`config.mk`:
```
export PLATFORM = asap7
export DESIGN_NAME = disp_page_mux
export DESIGN_NICKNAME = d
export VERILOG_FILES = /design/src/rtl/disp_page_mux_pkg.sv /design/src/rtl/disp_page_mux_sec_tick_gen.sv /design/src/rtl/disp_page_mux.sv
export SDC_FILE = /design/constraint.sdc
export NUM_CORES = 1
export LEC_CHECK = 0
export ABC_AREA = 1
export ABC_CLOCK_PERIOD_IN_PS = 360
export BUFFER_PORTS_ARGS = -buffer_cell BUFx4_ASAP7_75t_R
export CAP_MARGIN = 20
export CORE_ASPECT_RATIO = 0.5
export CORE_MARGIN = 1
export CORE_UTILIZATION = 30
export CORNER = BC
export CTS_CLUSTER_DIAMETER = 50
export DETAILED_ROUTE_END_ITERATION = 8
export MAX_ROUTING_LAYER = M5
export SLEW_MARGIN = 10
export SYNTH_ARGS = -nofsm -noshare
export SYNTH_HDL_FRONTEND = slang
export SYNTH_SLANG_ARGS = --single-unit
export TNS_END_PERCENT = 30
```
`constraint.sdc`:
```
# times in ps, capacitances in fF
create_clock -name clk -period 360 [get_ports clk]
set_clock_uncertainty 20 [all_clocks]
set_input_delay 54 -clock clk [delete_from_list [all_inputs] [get_ports clk]]
set_output_delay 54 -clock clk [all_outputs]
set_load 1 [all_outputs]
```
`src/rtl/disp_page_mux_pkg.sv`:
```
// Shared page indices, widths and defaults for the display-page sequencer.
package disp_page_mux_pkg;

    localparam int unsigned PAGE_W    = 2;
    localparam int unsigned SEC_CNT_W = 8;
    localparam logic [3:0]  SEP_DEFAULT = 4'hF;

    typedef enum logic [PAGE_W-1:0] {
        P_TIME = 2'd0,
        P_DATE = 2'd1,
        P_WEEK = 2'd2
    } page_e;

endpackage

```
`src/rtl/disp_page_mux_sec_tick_gen.sv`:
```
// Free-running divider producing a one-cycle pulse once every CLK_FREQ clocks.
module sec_tick_gen #(
    parameter int unsigned CLK_FREQ = 50_000_000
) (
    input  logic clk,
    input  logic rstn,
    output logic sec_tick
);

    localparam int unsigned CNT_W = (CLK_FREQ > 1) ? $clog2(CLK_FREQ) : 1;
    localparam logic [CNT_W-1:0] TERM = CNT_W'(CLK_FREQ - 1);

    logic [CNT_W-1:0] cnt;

    always_ff @(posedge clk or negedge rstn) begin
        if (!rstn) begin
            cnt <= '0;
        end else if (cnt == TERM) begin
            cnt <= '0;
        end else begin
            cnt <= cnt + CNT_W'(1);
        end
    end

    assign sec_tick = (cnt == TERM);

endmodule

```
`src/rtl/disp_page_mux.sv`:
```
// Display-page sequencer: snapshots RTC time/date, rotates TIME/DATE/WEEK pages,
// and blanks the display with separators when RTC reads stop arriving.
module disp_page_mux
    import disp_page_mux_pkg::*;
#(
    parameter int unsigned CLK_FREQ  = 50_000_000,
    parameter int unsigned NUM_PAGES = 3,
    parameter int unsigned DWELL_S   = 5,
    parameter int unsigned STALE_S   = 3,
    parameter logic [3:0]  SEP_CODE  = SEP_DEFAULT,
    parameter logic [7:0]  CENTURY   = 8'h20
) (
    input  logic        clk,
    input  logic        rstn,
    input  logic        key_flag,
    input  logic        auto_en,
    input  logic        read_done,
    input  logic [23:0] time_data,
    input  logic [31:0] date_data,
    output logic [31:0] disp_data,
    output logic [1:0]  page,
    output logic        stale
);

    localparam logic [SEC_CNT_W-1:0] DWELL_LAST = SEC_CNT_W'(DWELL_S - 1);
    localparam logic [SEC_CNT_W-1:0] STALE_MAX  = SEC_CNT_W'(STALE_S);
    localparam page_e LAST_PAGE = (NUM_PAGES == 2) ? P_DATE : P_WEEK;

    logic                 sec_tick;
    logic                 dwell_exp;
    logic                 advance;
    logic [SEC_CNT_W-1:0] dwell_cnt;
    logic [SEC_CNT_W-1:0] stale_cnt;
    logic                 stale_q;
    logic [23:0]          snap_time;
    logic [31:0]          snap_date;
    logic [31:0]          fmt_data;
    logic [31:0]          disp_q;
    logic                 unused_date_pad;
    page_e                page_q;
    page_e                page_d;

    sec_tick_gen #(.CLK_FREQ(CLK_FREQ)) u_sec_tick_gen (
        .clk      (clk),
        .rstn     (rstn),
        .sec_tick (sec_tick)
    );

    // Key and dwell expiry are OR-ed so a coincident pair yields a single step.
    assign dwell_exp = auto_en && sec_tick && (dwell_cnt == DWELL_LAST);
    assign advance   = key_flag || dwell_exp;

    always_ff @(posedge clk or negedge rstn) begin
        if (!rstn) begin
            page_q <= P_TIME;
        end else begin
            page_q <= page_d;
        end
    end

    always_comb begin
        page_d = page_q;
        if (advance) begin
            case (page_q)
                P_TIME:  page_d = P_DATE;
                P_DATE:  page_d = (LAST_PAGE == P_DATE) ? P_TIME : P_WEEK;
                default: page_d = P_TIME;
            endcase
        end
    end

    always_ff @(posedge clk or negedge rstn) begin
        if (!rstn) begin
            dwell_cnt <= '0;
        end else if (!auto_en || advance) begin
            dwell_cnt <= '0;
        end else if (sec_tick) begin
            dwell_cnt <= dwell_cnt + SEC_CNT_W'(1);
        end
    end

    always_ff @(posedge clk or negedge rstn) begin
        if (!rstn) begin
            stale_cnt <= '0;
            stale_q   <= 1'b1;
        end else if (read_done) begin
            stale_cnt <= '0;
            stale_q   <= 1'b0;
        end else if (sec_tick && (stale_cnt != STALE_MAX)) begin
            stale_cnt <= stale_cnt + SEC_CNT_W'(1);
            if (stale_cnt + SEC_CNT_W'(1) == STALE_MAX) begin
                stale_q <= 1'b1;
            end
        end
    end

    always_ff @(posedge clk or negedge rstn) begin
        if (!rstn) begin
            snap_time <= '0;
            snap_date <= '0;
        end else if (read_done) begin
            snap_time <= time_data;
            snap_date <= date_data;
        end
    end

    always_comb begin
        fmt_data = {8{SEP_CODE}};
        case (page_q)
            P_TIME: fmt_data = {snap_time[23:16], SEP_CODE, snap_time[15:8], SEP_CODE,
                                snap_time[7:0]};
            P_DATE: fmt_data = {CENTURY, snap_date[31:24], snap_date[23:16], snap_date[15:8]};
            P_WEEK: fmt_data = {SEP_CODE, SEP_CODE, SEP_CODE, snap_date[3:0],
                                SEP_CODE, SEP_CODE, snap_time[7:0]};
            default: fmt_data = {8{SEP_CODE}};
        endcase
    end

    always_ff @(posedge clk or negedge rstn) begin
        if (!rstn) begin
            disp_q <= {8{SEP_CODE}};
        end else begin
            disp_q <= stale_q ? {8{SEP_CODE}} : fmt_data;
        end
    end

    assign unused_date_pad = ^snap_date[7:4];

    assign disp_data = disp_q;
    assign page      = page_q;
    assign stale     = stale_q;

endmodule

```
== After elaboration in Yosys (flattened, before gate mapping) ==
Index checks and enable logic that the tools add are counted.

* Register bits after elaboration: 133
* Input bits: 61
* Output and inout bits: 35
* Logic and storage cells: 39

* $add $sub $neg: 3
* Equality and inequality tests: 6
* Muxes and demuxes: 11
* Reduce and logical (&&, ||, !) cells: 11

{| class="wikitable"
|+ Operator list
! cell !! number
|-
| $pmux 32 s3 || 1
|-
| $mux 32 || 1
|-
| $mux 8 || 4
|-
| $add 26x1->26 const B || 1
|-
| $eq 26x26->1 const B || 1
|-
| $mux 26 || 1
|-
| $add 8x1->8 const B || 2
|-
| $eq 8x2->1 const B || 1
|-
| $eq 8x3->1 const B || 1
|-
| $ne 8x2->1 const B || 1
|-
| $reduce_bool 2->1 || 3
|-
| $pmux 2 s2 || 1
|-
| $logic_and 1x1->1 || 3
|-
| $mux 1 || 3
|-
| $eq 2x1->1 const B || 1
|-
| $eq 2x2->1 const B || 1
|-
| $logic_not 2->1 || 1
|-
| $logic_or 1x1->1 || 2
|-
| $reduce_and 2->1 || 1
|-
| $logic_not 1->1 || 1
|}

== Longest topological paths before layout ==
Gate-level depths: netlist (run 1).

* Depth after elaboration: 6
* Gate-level depth with buffers: 9
* Mapped depth without buffers: 9

== Hierarchy ==
A second synthesis (run 1) with hierarchy kept.

* Cells, all modules: 625
* Area, all modules: 92.977 sq um

{| class="wikitable"
|+ By module, submodules not included
! module !! times used !! cells each !! area an instance (sq um) !! sequential area each (sq um)
|-
| disp_page_mux || 1 || 433 || 66.412 || 39.045
|-
| sec_tick_gen || 1 || 192 || 26.565 || 9.856
|}

== Least setup slack after synthesis (run 1) ==
No wires, ideal clock.

* Path type: flip-flop to flip-flop
* Start point: register u_sec_tick_gen.cnt[4]
* End point: register u_sec_tick_gen.cnt[18]
* Setup time: 14.7 ps
* Data arrival time: 186.3 ps
* Required time: 325.3 ps
* Setup slack: 139.0 ps
* Cell stages (with the launch flop): 8
* Path buffers: 0
* Clock period less this slack: 221.0 ps
* Cell sequence: DFFASRHQNx1 NOR2x2 NAND3x2 NOR2x2 NAND2x2 NOR2x2 AND2x2 XOR2x2

* Word-level cells in the longest chain between the ends: 2
* Elaborated cells between the ends (all ways): 3
* Classes of those cells: add/sub (1); eq/ne (1); mux (1)

{| class="wikitable"
|+ Ends and longest elaborated chain
! what !! line !! text
|-
| start, declared || disp_page_mux_sec_tick_gen.sv:13 || <nowiki>logic [CNT_W-1:0] cnt;</nowiki>
|-
| start signal, assigned || disp_page_mux_sec_tick_gen.sv:21 || <nowiki>cnt <= cnt + CNT_W'(1);</nowiki>
|-
| $add 26x1->26 / $eq 26x26->1 (equally long branches) || disp_page_mux_sec_tick_gen.sv:21, disp_page_mux_sec_tick_gen.sv:18 ||
|-
| $mux 26 * || disp_page_mux_sec_tick_gen.sv:18 || <nowiki>end else if (cnt == TERM) begin</nowiki>
|}

Every way passes the cells marked *; elsewhere a longest branch is shown, timed or not.
A chain may end at the register's enable or synchronous reset.

== Worst setup path in the final report (run 1) ==
* Start point: register page_q[0], in the netlist page[0]
* End point: output port page[0]

{| class="wikitable"
|+ RTL lines
! what !! line !! text
|-
| start, declared || disp_page_mux.sv:40 || <nowiki>page_e page_q;</nowiki>
|-
| start signal, assigned || disp_page_mux.sv:57 || <nowiki>page_q <= page_d;</nowiki>
|-
| end, declared || disp_page_mux.sv:21 || <nowiki>output logic [1:0] page,</nowiki>
|}

No word-level cell between the ends.

==> metrics.cfg, run 1 <==
[clocking]
clockRootBuffer = BUFx8
cts.path.max_buffers = 2
post_cts.repair.setup_buffers = 0
cts.repair.resized = 0
cts_tree = built
clkTransAtPathRegs_ps = 12
cts.sink_count = 129
htreeDepth = 4
cts_buffers = 17
clkLatencyLatePin_ps = 59

[placed_design]
port_buffers = 91
gp_congestion = 0.569
place_inst = 910
dp_hpwl_mm = 1.24

[worst_setup_path]
r2r_slack_ps = 103
cp.required_ps = 286
critPathKind = register to primary output
critPathBufInv = 2
path_delay_family = flip-flops
crit_path_top_delay_cell = DFFASRHQNx1
cp_slowest_stage_delay_ps = 73
start_kind = register
worstPathCellList = INVx2 > BUFx4
end_kind = primary output
worstPathArrival_ps = 200
crit_path_max_fanout = 11

[status]
violations = hold timing
outcome = finished, violations left

[synth]
synthArstFlopShare = 1.00
yosysTopAreaCell = DFFASRHQNx1
synth.most_common_cell = DFFASRHQNx1
yosys_warnings = 1
synth.area.top_cells = DFFASRHQNx1 52%, NOR2x1 9.3%, AO21x1 5.6%
ys_seq_area_frac = 0.521
avgSynthCellArea_um2 = 0.152
synthesis.area_um2 = 93.9
ys.flop_type = DFFASRHQNx1
syn_inst = 617
ys_seq_elements = 129
synth_cell_types = 29
synth_top_area_share = 0.521
yosys-top-cells-count = 129 x DFFASRHQNx1, 103 x INVx1, 100 x NOR2x1

[detailed_routing]
first_pass_iters = 4
drc = 0
wirelength_mm = 1.74
vias = 6012
wl_per_cell_um = 1.75
ant_nets = 0
vias_per_cell = 6.05
first_iter_violations = 115

[final_layout]
syn_to_final_growth_pct = 28.5
finalNonFillerCells = 994
layout-drive-gt1-share = 0.259
n_antenna_cell = 0
nFillCells = 1422
finalNetCount = 950

[grt]
grt_first_pass_wirelength_mm = 2.84
groute.usage.overall = 0.0735
grt_pass1_vias = 5892
grt_max_degree = 72
grt_remaining_overflow = 0

[pwr]
power_density_nw_per_um2 = 13900
totalPowerFinal_mw = 1.68
ir_drop_v = 0.00469
power_leakage_nw = 56.1

[sta]
worstMarginPinSlew_ps = 157
fin_crit_ps = 274
rsz0062_at_grt = no
timing.hold.ws_ps = -3.15
relSlewSlack = 0.509
setup_viol = 0
fin_crit_sh = 0.761
max_freq_ghz = 3.65
finalSetupTns_ps = 0
drv_slew = 0
final_hold_viol_count = 1

[floorplan]
top_level_ports = 96
start_util = 0.303
fp.dieArea_um2 = 392
std_cell_rows = 46
die_h_um = 14.5
core_area_um2 = 310
die_w_um = 27.0

[worst_hold_path]
hp-class = input port to asynchronous set/reset pin

[job]
maxCapViolations = 0

==> layout make-up <==
type / count / area [um^2] / area share
sequential: 129 / 48.9 / 0.405
multi-input combinational: 361 / 38.6 / 0.320
timing repair buffer: 147 / 13.5 / 0.112
clock buffer: 20 / 5.73 / 0.0475
tie: 129 / 5.64 / 0.0468
inverter: 104 / 4.56 / 0.0378
tap: 92 / 2.68 / 0.0222
clock inverter: 12 / 0.991 / 0.00822
==> metrics by stage <==
step | area, um^2 | setup WS [ps] | hold WS [ps] | util
4_1_cts | 121 | 84.6 | 3.04 | 0.389
5_1_grt | 121 | 78.5 | 1.25 | 0.389
6_report | 121 | 86.2 | -3.15 | 0.389
3_3_place_gp | 110 | 112 | 17.8 | 0.355
3_5_place_dp | 110 | 108 | 18.3 | 0.355
2_1_floorplan | 99.5 | 139 | 8.21 | -
==> logic make-up (layout without fill, tap and decap cells) <==
family | count (synthesis) | count (layout) | synth area share
simple gates | 224 | 224 | 0.245
xor+xnor | 20 | 20 | 0.0343
flops | 129 | 129 | 0.521
compound gates | 117 | 117 | 0.132
other cells | 1 | 129 | 0.000466
buf+inv | 126 | 283 | 0.0670
==> where the power goes <==
part	internal [mW]	switching [mW]	total, mW	leakage, nW
logic	0.197	0.174	0.371	35.2
registers	0.524	0.0450	0.569	14.5
clock network	0.470	0.272	0.741	6.44
total	1.19	0.491	1.68	56.1
==> cell usage in the layout, fill, tap and decap left out, types with 4 or more instances in the layout <==
cell type,instances
DFFASRHQNx1,129
XOR2x2,19
AOI22x1,8
AO21x1,60
AO221x1,8
TIEHIx1,129
NOR2x2,13
AND3x1,14
BUFx16f,16
BUFx2,53
INVx3,7
NOR2x1,100
INVx1,103
NAND3x1,14
AND2x2,10
NAND2x1,48
BUFx4,91
NAND2x2,5
AND4x1,4
NOR3x1,8
AOI21x1,12
OAI21x1,26
==> final timing paths <==
path	from	endpoint	cells past startpoint
setup / recovery	page[0]	page[0]	2
min in group clk	time_data[10]	snap_time[10]	3
max in group asynchronous	rstn	u_sec_tick_gen.cnt[7]	2
hold / removal	rstn	snap_time[10]	1
setup reg to reg	u_sec_tick_gen.cnt[0]	stale_cnt[1]	8
hold reg to reg	snap_date[31]	disp_data[23]	1
==> state kept, by name (all words and copies together) (netlist names) <==
signal,cells
disp_data,32
snap_date,28
u_sec_tick_gen.cnt,26
snap_time,24
dwell_cnt,8
stale_cnt,8
page,2
stale,1
==> metal layers <==
metal,up-vias,global-route usage,routed length [um]
M1,2343,-,-
M2,3335,0.119,659
M3,239,0.119,905
M4,95,0.0161,88
M5,0,0.0213,81
M6,0,-,0
M7,-,-,0
==> repair_timing <==
action | CTS | global route
endpoints found under the hold margin | 52 | 0
hold buffers | 52 | 0
setup endpoints to repair | 0 | 0
Power figures use the tool's default switching activity.
==> inputs of run 2 (changes only) <==
- ABC_CLOCK_PERIOD_IN_PS: 360 -> 250
- clock period: 360 -> 250 ps (I/O delays scaled with it)
==> metrics.cfg, run 2 (synthesized netlist as in run 1, its figures left out) <==
[status]
outcome = complete, no violations

[worst_setup_path]
cp_slowest_stage_delay_ps = 52
worstPathCellList = NOR2x2 > NAND3x2 > NOR2x2 > NAND3x2 > NOR2x1 > NAND2x1 > OAI21x1
r2r_slack_ps = 9
critPathBufInv = 0
worstPathArrival_ps = 271
path_delay_family = simple AND/OR/NAND/NOR gates
cp.required_ps = 279
crit_path_top_delay_cell = DFFASRHQNx1
critPathKind = register to register
crit_path_max_fanout = 9
end_kind = register
start_kind = register

[sta]
worstMarginPinSlew_ps = 102
max_freq_ghz = 4.14
finalSetupTns_ps = 0
drv_slew = 0
fin_crit_sh = 0.966
final_hold_viol_count = 0
rsz0062_at_grt = no
relSlewSlack = 0.683
fin_crit_ps = 241
timing.hold.ws_ps = 0.772
setup_viol = 0

[worst_hold_path]
hp-class = input port to register

[final_layout]
largest_reg_flops = 32
multiInputGateArea_um2 = 38.6
syn_to_final_growth_pct = 37.3
seqCellArea_um2 = 48.9
layout_commonest_cell = BUFx2
finalNonFillerCells = 1100
n_antenna_cell = 0
nFillCells = 1426
final_cell_mix = 148 x BUFx2, 129 x DFFASRHQNx1, 129 x TIEHIx1
finalNetCount = 1056
layout-drive-gt1-share = 0.337

[floorplan]
start_util = 0.303
top_level_ports = 96
std_cell_rows = 46
die_h_um = 14.5
fp.dieArea_um2 = 392
die_w_um = 27.0
core_area_um2 = 310

[grt]
grt_pass1_vias = 6454
groute.usage.overall = 0.0772
grt_remaining_overflow = 0
grt_max_degree = 40
grt_first_pass_wirelength_mm = 3.04

[pwr]
power_leakage_nw = 61.9
power_density_nw_per_um2 = 19300
pwr-share-comb = 0.237
totalPowerFinal_mw = 2.49
internal_power_mw = 1.76
pwr-share-clk = 0.437
p_seq_frac = 0.326
p_sw_uw = 725
ir_drop_v = 0.00682
p_sw_frac = 0.292

[clocking]
clockRootBuffer = BUFx8
htreeDepth = 4
clkTransAtPathRegs_ps = 10
cts.sink_count = 129
clkLatencyLatePin_ps = 62
cts_buffers = 17
cts.path.max_buffers = 2
cts_tree = built

[placed_design]
place_inst = 919
gp_congestion = 0.583
dp_hpwl_mm = 1.30
port_buffers = 91

[detailed_routing]
vias = 6542
first_iter_violations = 153
first_pass_iters = 4
wirelength_mm = 1.84
wl_per_cell_um = 1.67
drc = 0
ant_nets = 0
vias_per_cell = 5.95

[job]
maxCapViolations = 0

## run 2: changes by cell type in the layout (fill, tap and decap cells not counted)
cell	delta
BUFx6f	+4
INVx3	-3
INVx4	+1
INVx5	+1
BUFx3	+8
BUFx2	+95
BUFx12	+1
BUFx8	-1
## run 2: through the flow
step	setup WS [ps]	instance area (um^2)	utilization
final	8.59	129	0.416
after floorplan	29.0	99.5	-
after global routing	2.08	129	0.416
after CTS	8.62	128	0.413
after detailed placement	13.4	111	0.359
after global placement	14.1	111	0.359
## run 2: final timing paths
check / start / to / cells past startpoint
max: u_sec_tick_gen.cnt[4] / stale_cnt[6] / 7
min: key_flag / page[0] / 4
max reg2reg: u_sec_tick_gen.cnt[4] / stale_cnt[6] / 7
min reg2reg: snap_time[20] / disp_data[28] / 1
max in group asynchronous: rstn / disp_data[24] / 4
min in group asynchronous: rstn / page[0] / 4
## run 2: timing repair
| action | CTS | global route |
|---|---|---|
| hold buffers | 136 | 10 |
| resized for setup | 0 | 0 |
| endpoints found under the hold margin | 77 | 10 |
| setup endpoints to repair | 0 | 7 |
| setup buffers | 0 | 3 |
## run 2: cell type report
class                           instances  area share
Clock buffer                           21      0.0455
Timing Repair Buffer                  253       0.168
Inverter                              104      0.0354
Tie cell                              129      0.0438
Multi-Input combinational cell        361       0.300
Sequential cell                       129       0.379
Tap cell                               92      0.0208
Clock inverter                         11     0.00747
## run 2: power by group through the flow
stage | combinational (mW) | sequential (mW) | clock, mW
floorplan | 0.295 | 0.815 | 0
global placement | 0.534 | 0.822 | 0
detailed placement | 0.536 | 0.823 | 0
CTS | 0.591 | 0.812 | 1.10
global route | 0.620 | 0.816 | 1.12
finish | 0.588 | 0.810 | 1.09
## run 2: tightest hold or removal path, delay by kind of cell
family	cells	cell delay, ps
AND/OR/NAND/NOR	1	12
AO/OA/AOI/OAI	1	17
buffers and inverters	2	25
## run 2: layer usage
layer | vias up | routed length [um] | share of wire | GRT usage
M5 | 0 | 78 | 0.042 | 0.0221
M7 | - | 0 | 0 | -
M4 | 102 | 102 | 0.055 | 0.0174
M1 | 2555 | - | - | -
M2 | 3625 | 675 | 0.37 | 0.123
M3 | 260 | 986 | 0.54 | 0.126
M6 | 0 | 0 | 0 | -
==> inputs of run 3 (changes only) <==
- ABC_AREA: 1 -> 0
==> metrics.cfg, run 3 <==
[floorplan]
core_area_um2 = 284
die_h_um = 14.0
die_w_um = 25.9
std_cell_rows = 44
fp.dieArea_um2 = 362
top_level_ports = 96
start_util = 0.303

[detailed_routing]
wl_m4_um = 87
wl_per_cell_um = 1.73
vias = 6208
dr.max_layer_used = M5
drc = 0
wl_m2_um = 661
wl_m3_um = 917
vias_per_cell = 6.14
wirelength_mm = 1.74
ant_nets = 0
first_iter_violations = 135
first_pass_iters = 3

[worst_setup_path]
worstPathCellList = OR3x1 > OR5x1 > OR4x1 > BUFx3 > OR3x1 > AOI21x1
critPathBufInv = 1
crit_path_max_fanout = 11
end_kind = register
crit_path_top_delay_cell = DFFASRHQNx1
critPathKind = register to register
start_kind = register
cp.required_ps = 271
path_delay_family = simple AND/OR/NAND/NOR gates
cp_slowest_stage_delay_ps = 52
worstPathArrival_ps = 265
crit_top_cell = OR3x1

[sta]
setup_viol = 0
drv_slew = 0
finalSetupTns_ps = 0
final_hold_viol_count = 0
fin_crit_sh = 0.977
relSlewSlack = 0.611
fin_crit_ps = 244
rsz0062_at_grt = no
worstMarginPinSlew_ps = 124
max_freq_ghz = 4.09

[clocking]
clkLatencyLatePin_ps = 63
cts.repair.resized = 0
clockRootBuffer = BUFx8
cts.path.max_buffers = 2
cts_tree = built
post_cts.repair.setup_buffers = 0
htreeDepth = 4
cts.sink_count = 129
clkTransAtPathRegs_ps = 9
cts_buffers = 17

[synth]
yosys-top-cells-count = 129 x DFFASRHQNx1, 71 x AO21x1, 69 x INVx1
synth.area.top_cells = DFFASRHQNx1 57%, AO21x1 7.2%, NOR2x1 4.6%
synthesis.area_um2 = 85.9
ys_seq_area_frac = 0.570
synth.most_common_cell = DFFASRHQNx1
yosys_warnings = 1
yosysTopAreaCell = DFFASRHQNx1
ys_seq_elements = 129
avgSynthCellArea_um2 = 0.157
syn_inst = 546
synth_top_area_share = 0.570
synthArstFlopShare = 1.00
synth_cell_types = 31
ys.flop_type = DFFASRHQNx1

[final_layout]
nFillCells = 1376
final_util = 0.424
final_area_um2 = 120
syn_to_final_growth_pct = 40.0
largest_reg_flops = 32
layout-drive-gt1-share = 0.374
final_cell_mix = 132 x BUFx2, 129 x DFFASRHQNx1, 129 x TIEHIx1
finalNetCount = 973
n_antenna_cell = 0
layout_commonest_cell = BUFx2

[placed_design]
placed_cell_area_um2 = 103
port_buffers = 91
gp_congestion = 0.595
dp_hpwl_mm = 1.20

[job]
maxCapViolations = 0

[pwr]
power_density_nw_per_um2 = 21300
power_leakage_nw = 60.3
ir_drop_v = 0.00754
totalPowerFinal_mw = 2.56

[grt]
grt_remaining_overflow = 0
grt_pass1_vias = 6079
grt_max_degree = 45
grt_first_pass_wirelength_mm = 2.90
groute.usage.overall = 0.0798

[status]
outcome = complete, no violations

[worst_hold_path]
hp-class = input port to register

## run 3: cell types whose count changed after synthesis, sizes merged, moves of 12 or more
cell | previous run | this run
NOR2 | 113 | 45
INV | 104 | 69
OR3 | 2 | 24
NAND2 | 53 | 36
NAND3 | 17 | 1
OR4 | 0 | 15
AND2 | 10 | 22
OAI21 | 26 | 14
## run 3: cell type report
class | instances | area [um^2] | area share
clock inverters | 2 | 0.160 | 0.00133
flip-flops and latches | 129 | 48.9 | 0.407
repair buffers | 248 | 21.2 | 0.177
clock buffers | 28 | 7.14 | 0.0594
multi-input cells | 318 | 31.6 | 0.263
inverters | 69 | 3.02 | 0.0251
tie cells | 129 | 5.64 | 0.0469
well taps | 88 | 2.57 | 0.0213
## run 3: layer usage
| metal | GRT usage | vias up |
|---|---|---|
| M1 | - | 2404 |
| M2 | 0.130 | 3481 |
| M3 | 0.130 | 226 |
| M4 | 0.0174 | 97 |
| M5 | 0.0219 | 0 |
| M6 | - | 0 |
| M7 | - | - |
## run 3: power by group
group	switching, mW	internal, mW	leakage (nW)
sequential	0.0481	0.755	14.6
clock	0.349	0.804	7.09
combinational	0.268	0.332	38.7
total	0.666	1.89	60.3
## run 3: stage by stage
step                hold slack (ps)  worst slack [ps]  instances
CTS                          0.0188              7.45       1000
global route                  0.186              2.28       1011
global placement               17.1              15.4        851
floorplan                     -8.29             0.226        674
detailed placement             17.9              13.9        851
finish                        0.799              5.78       1011
## run 3: final timing paths
path,startpoint,to,slack [ps],cells after the start
setup / recovery,u_sec_tick_gen.cnt[13],stale,6,6
hold / removal,time_data[12],snap_time[12],0.8,4
setup reg to reg,u_sec_tick_gen.cnt[13],stale,6,6
hold reg to reg,snap_date[17],disp_data[9],15,1
max in group asynchronous,rstn,disp_data[14],111,5
min in group asynchronous,rstn,disp_data[28],4,4
## run 3: kinds of logic (layout without fill, tap and decap cells)
kind of cell              count (synthesis)  count (layout)  share of synthesized area
other                                     1             129                   0.000509
DFF                                     129             129                      0.570
xor gates and xnor gates                 19              19                     0.0355
AOI/OAI and AO/OA                       112             112                      0.129
buffers and inverters                    98             347                     0.0623
and+or+nand+nor                         187             187                      0.203
## run 3: repair_timing
| action | 4_1_cts | 5_1_grt |
|---|---|---|
| endpoints found under the hold margin | 90 | 11 |
| setup endpoints to repair | 0 | 0 |
| hold buffers | 119 | 11 |
## run 3: worst min-delay path, delay by kind of cell
family,cells,cell delay [ps]
compound gates,1,14
buf+inv,3,39
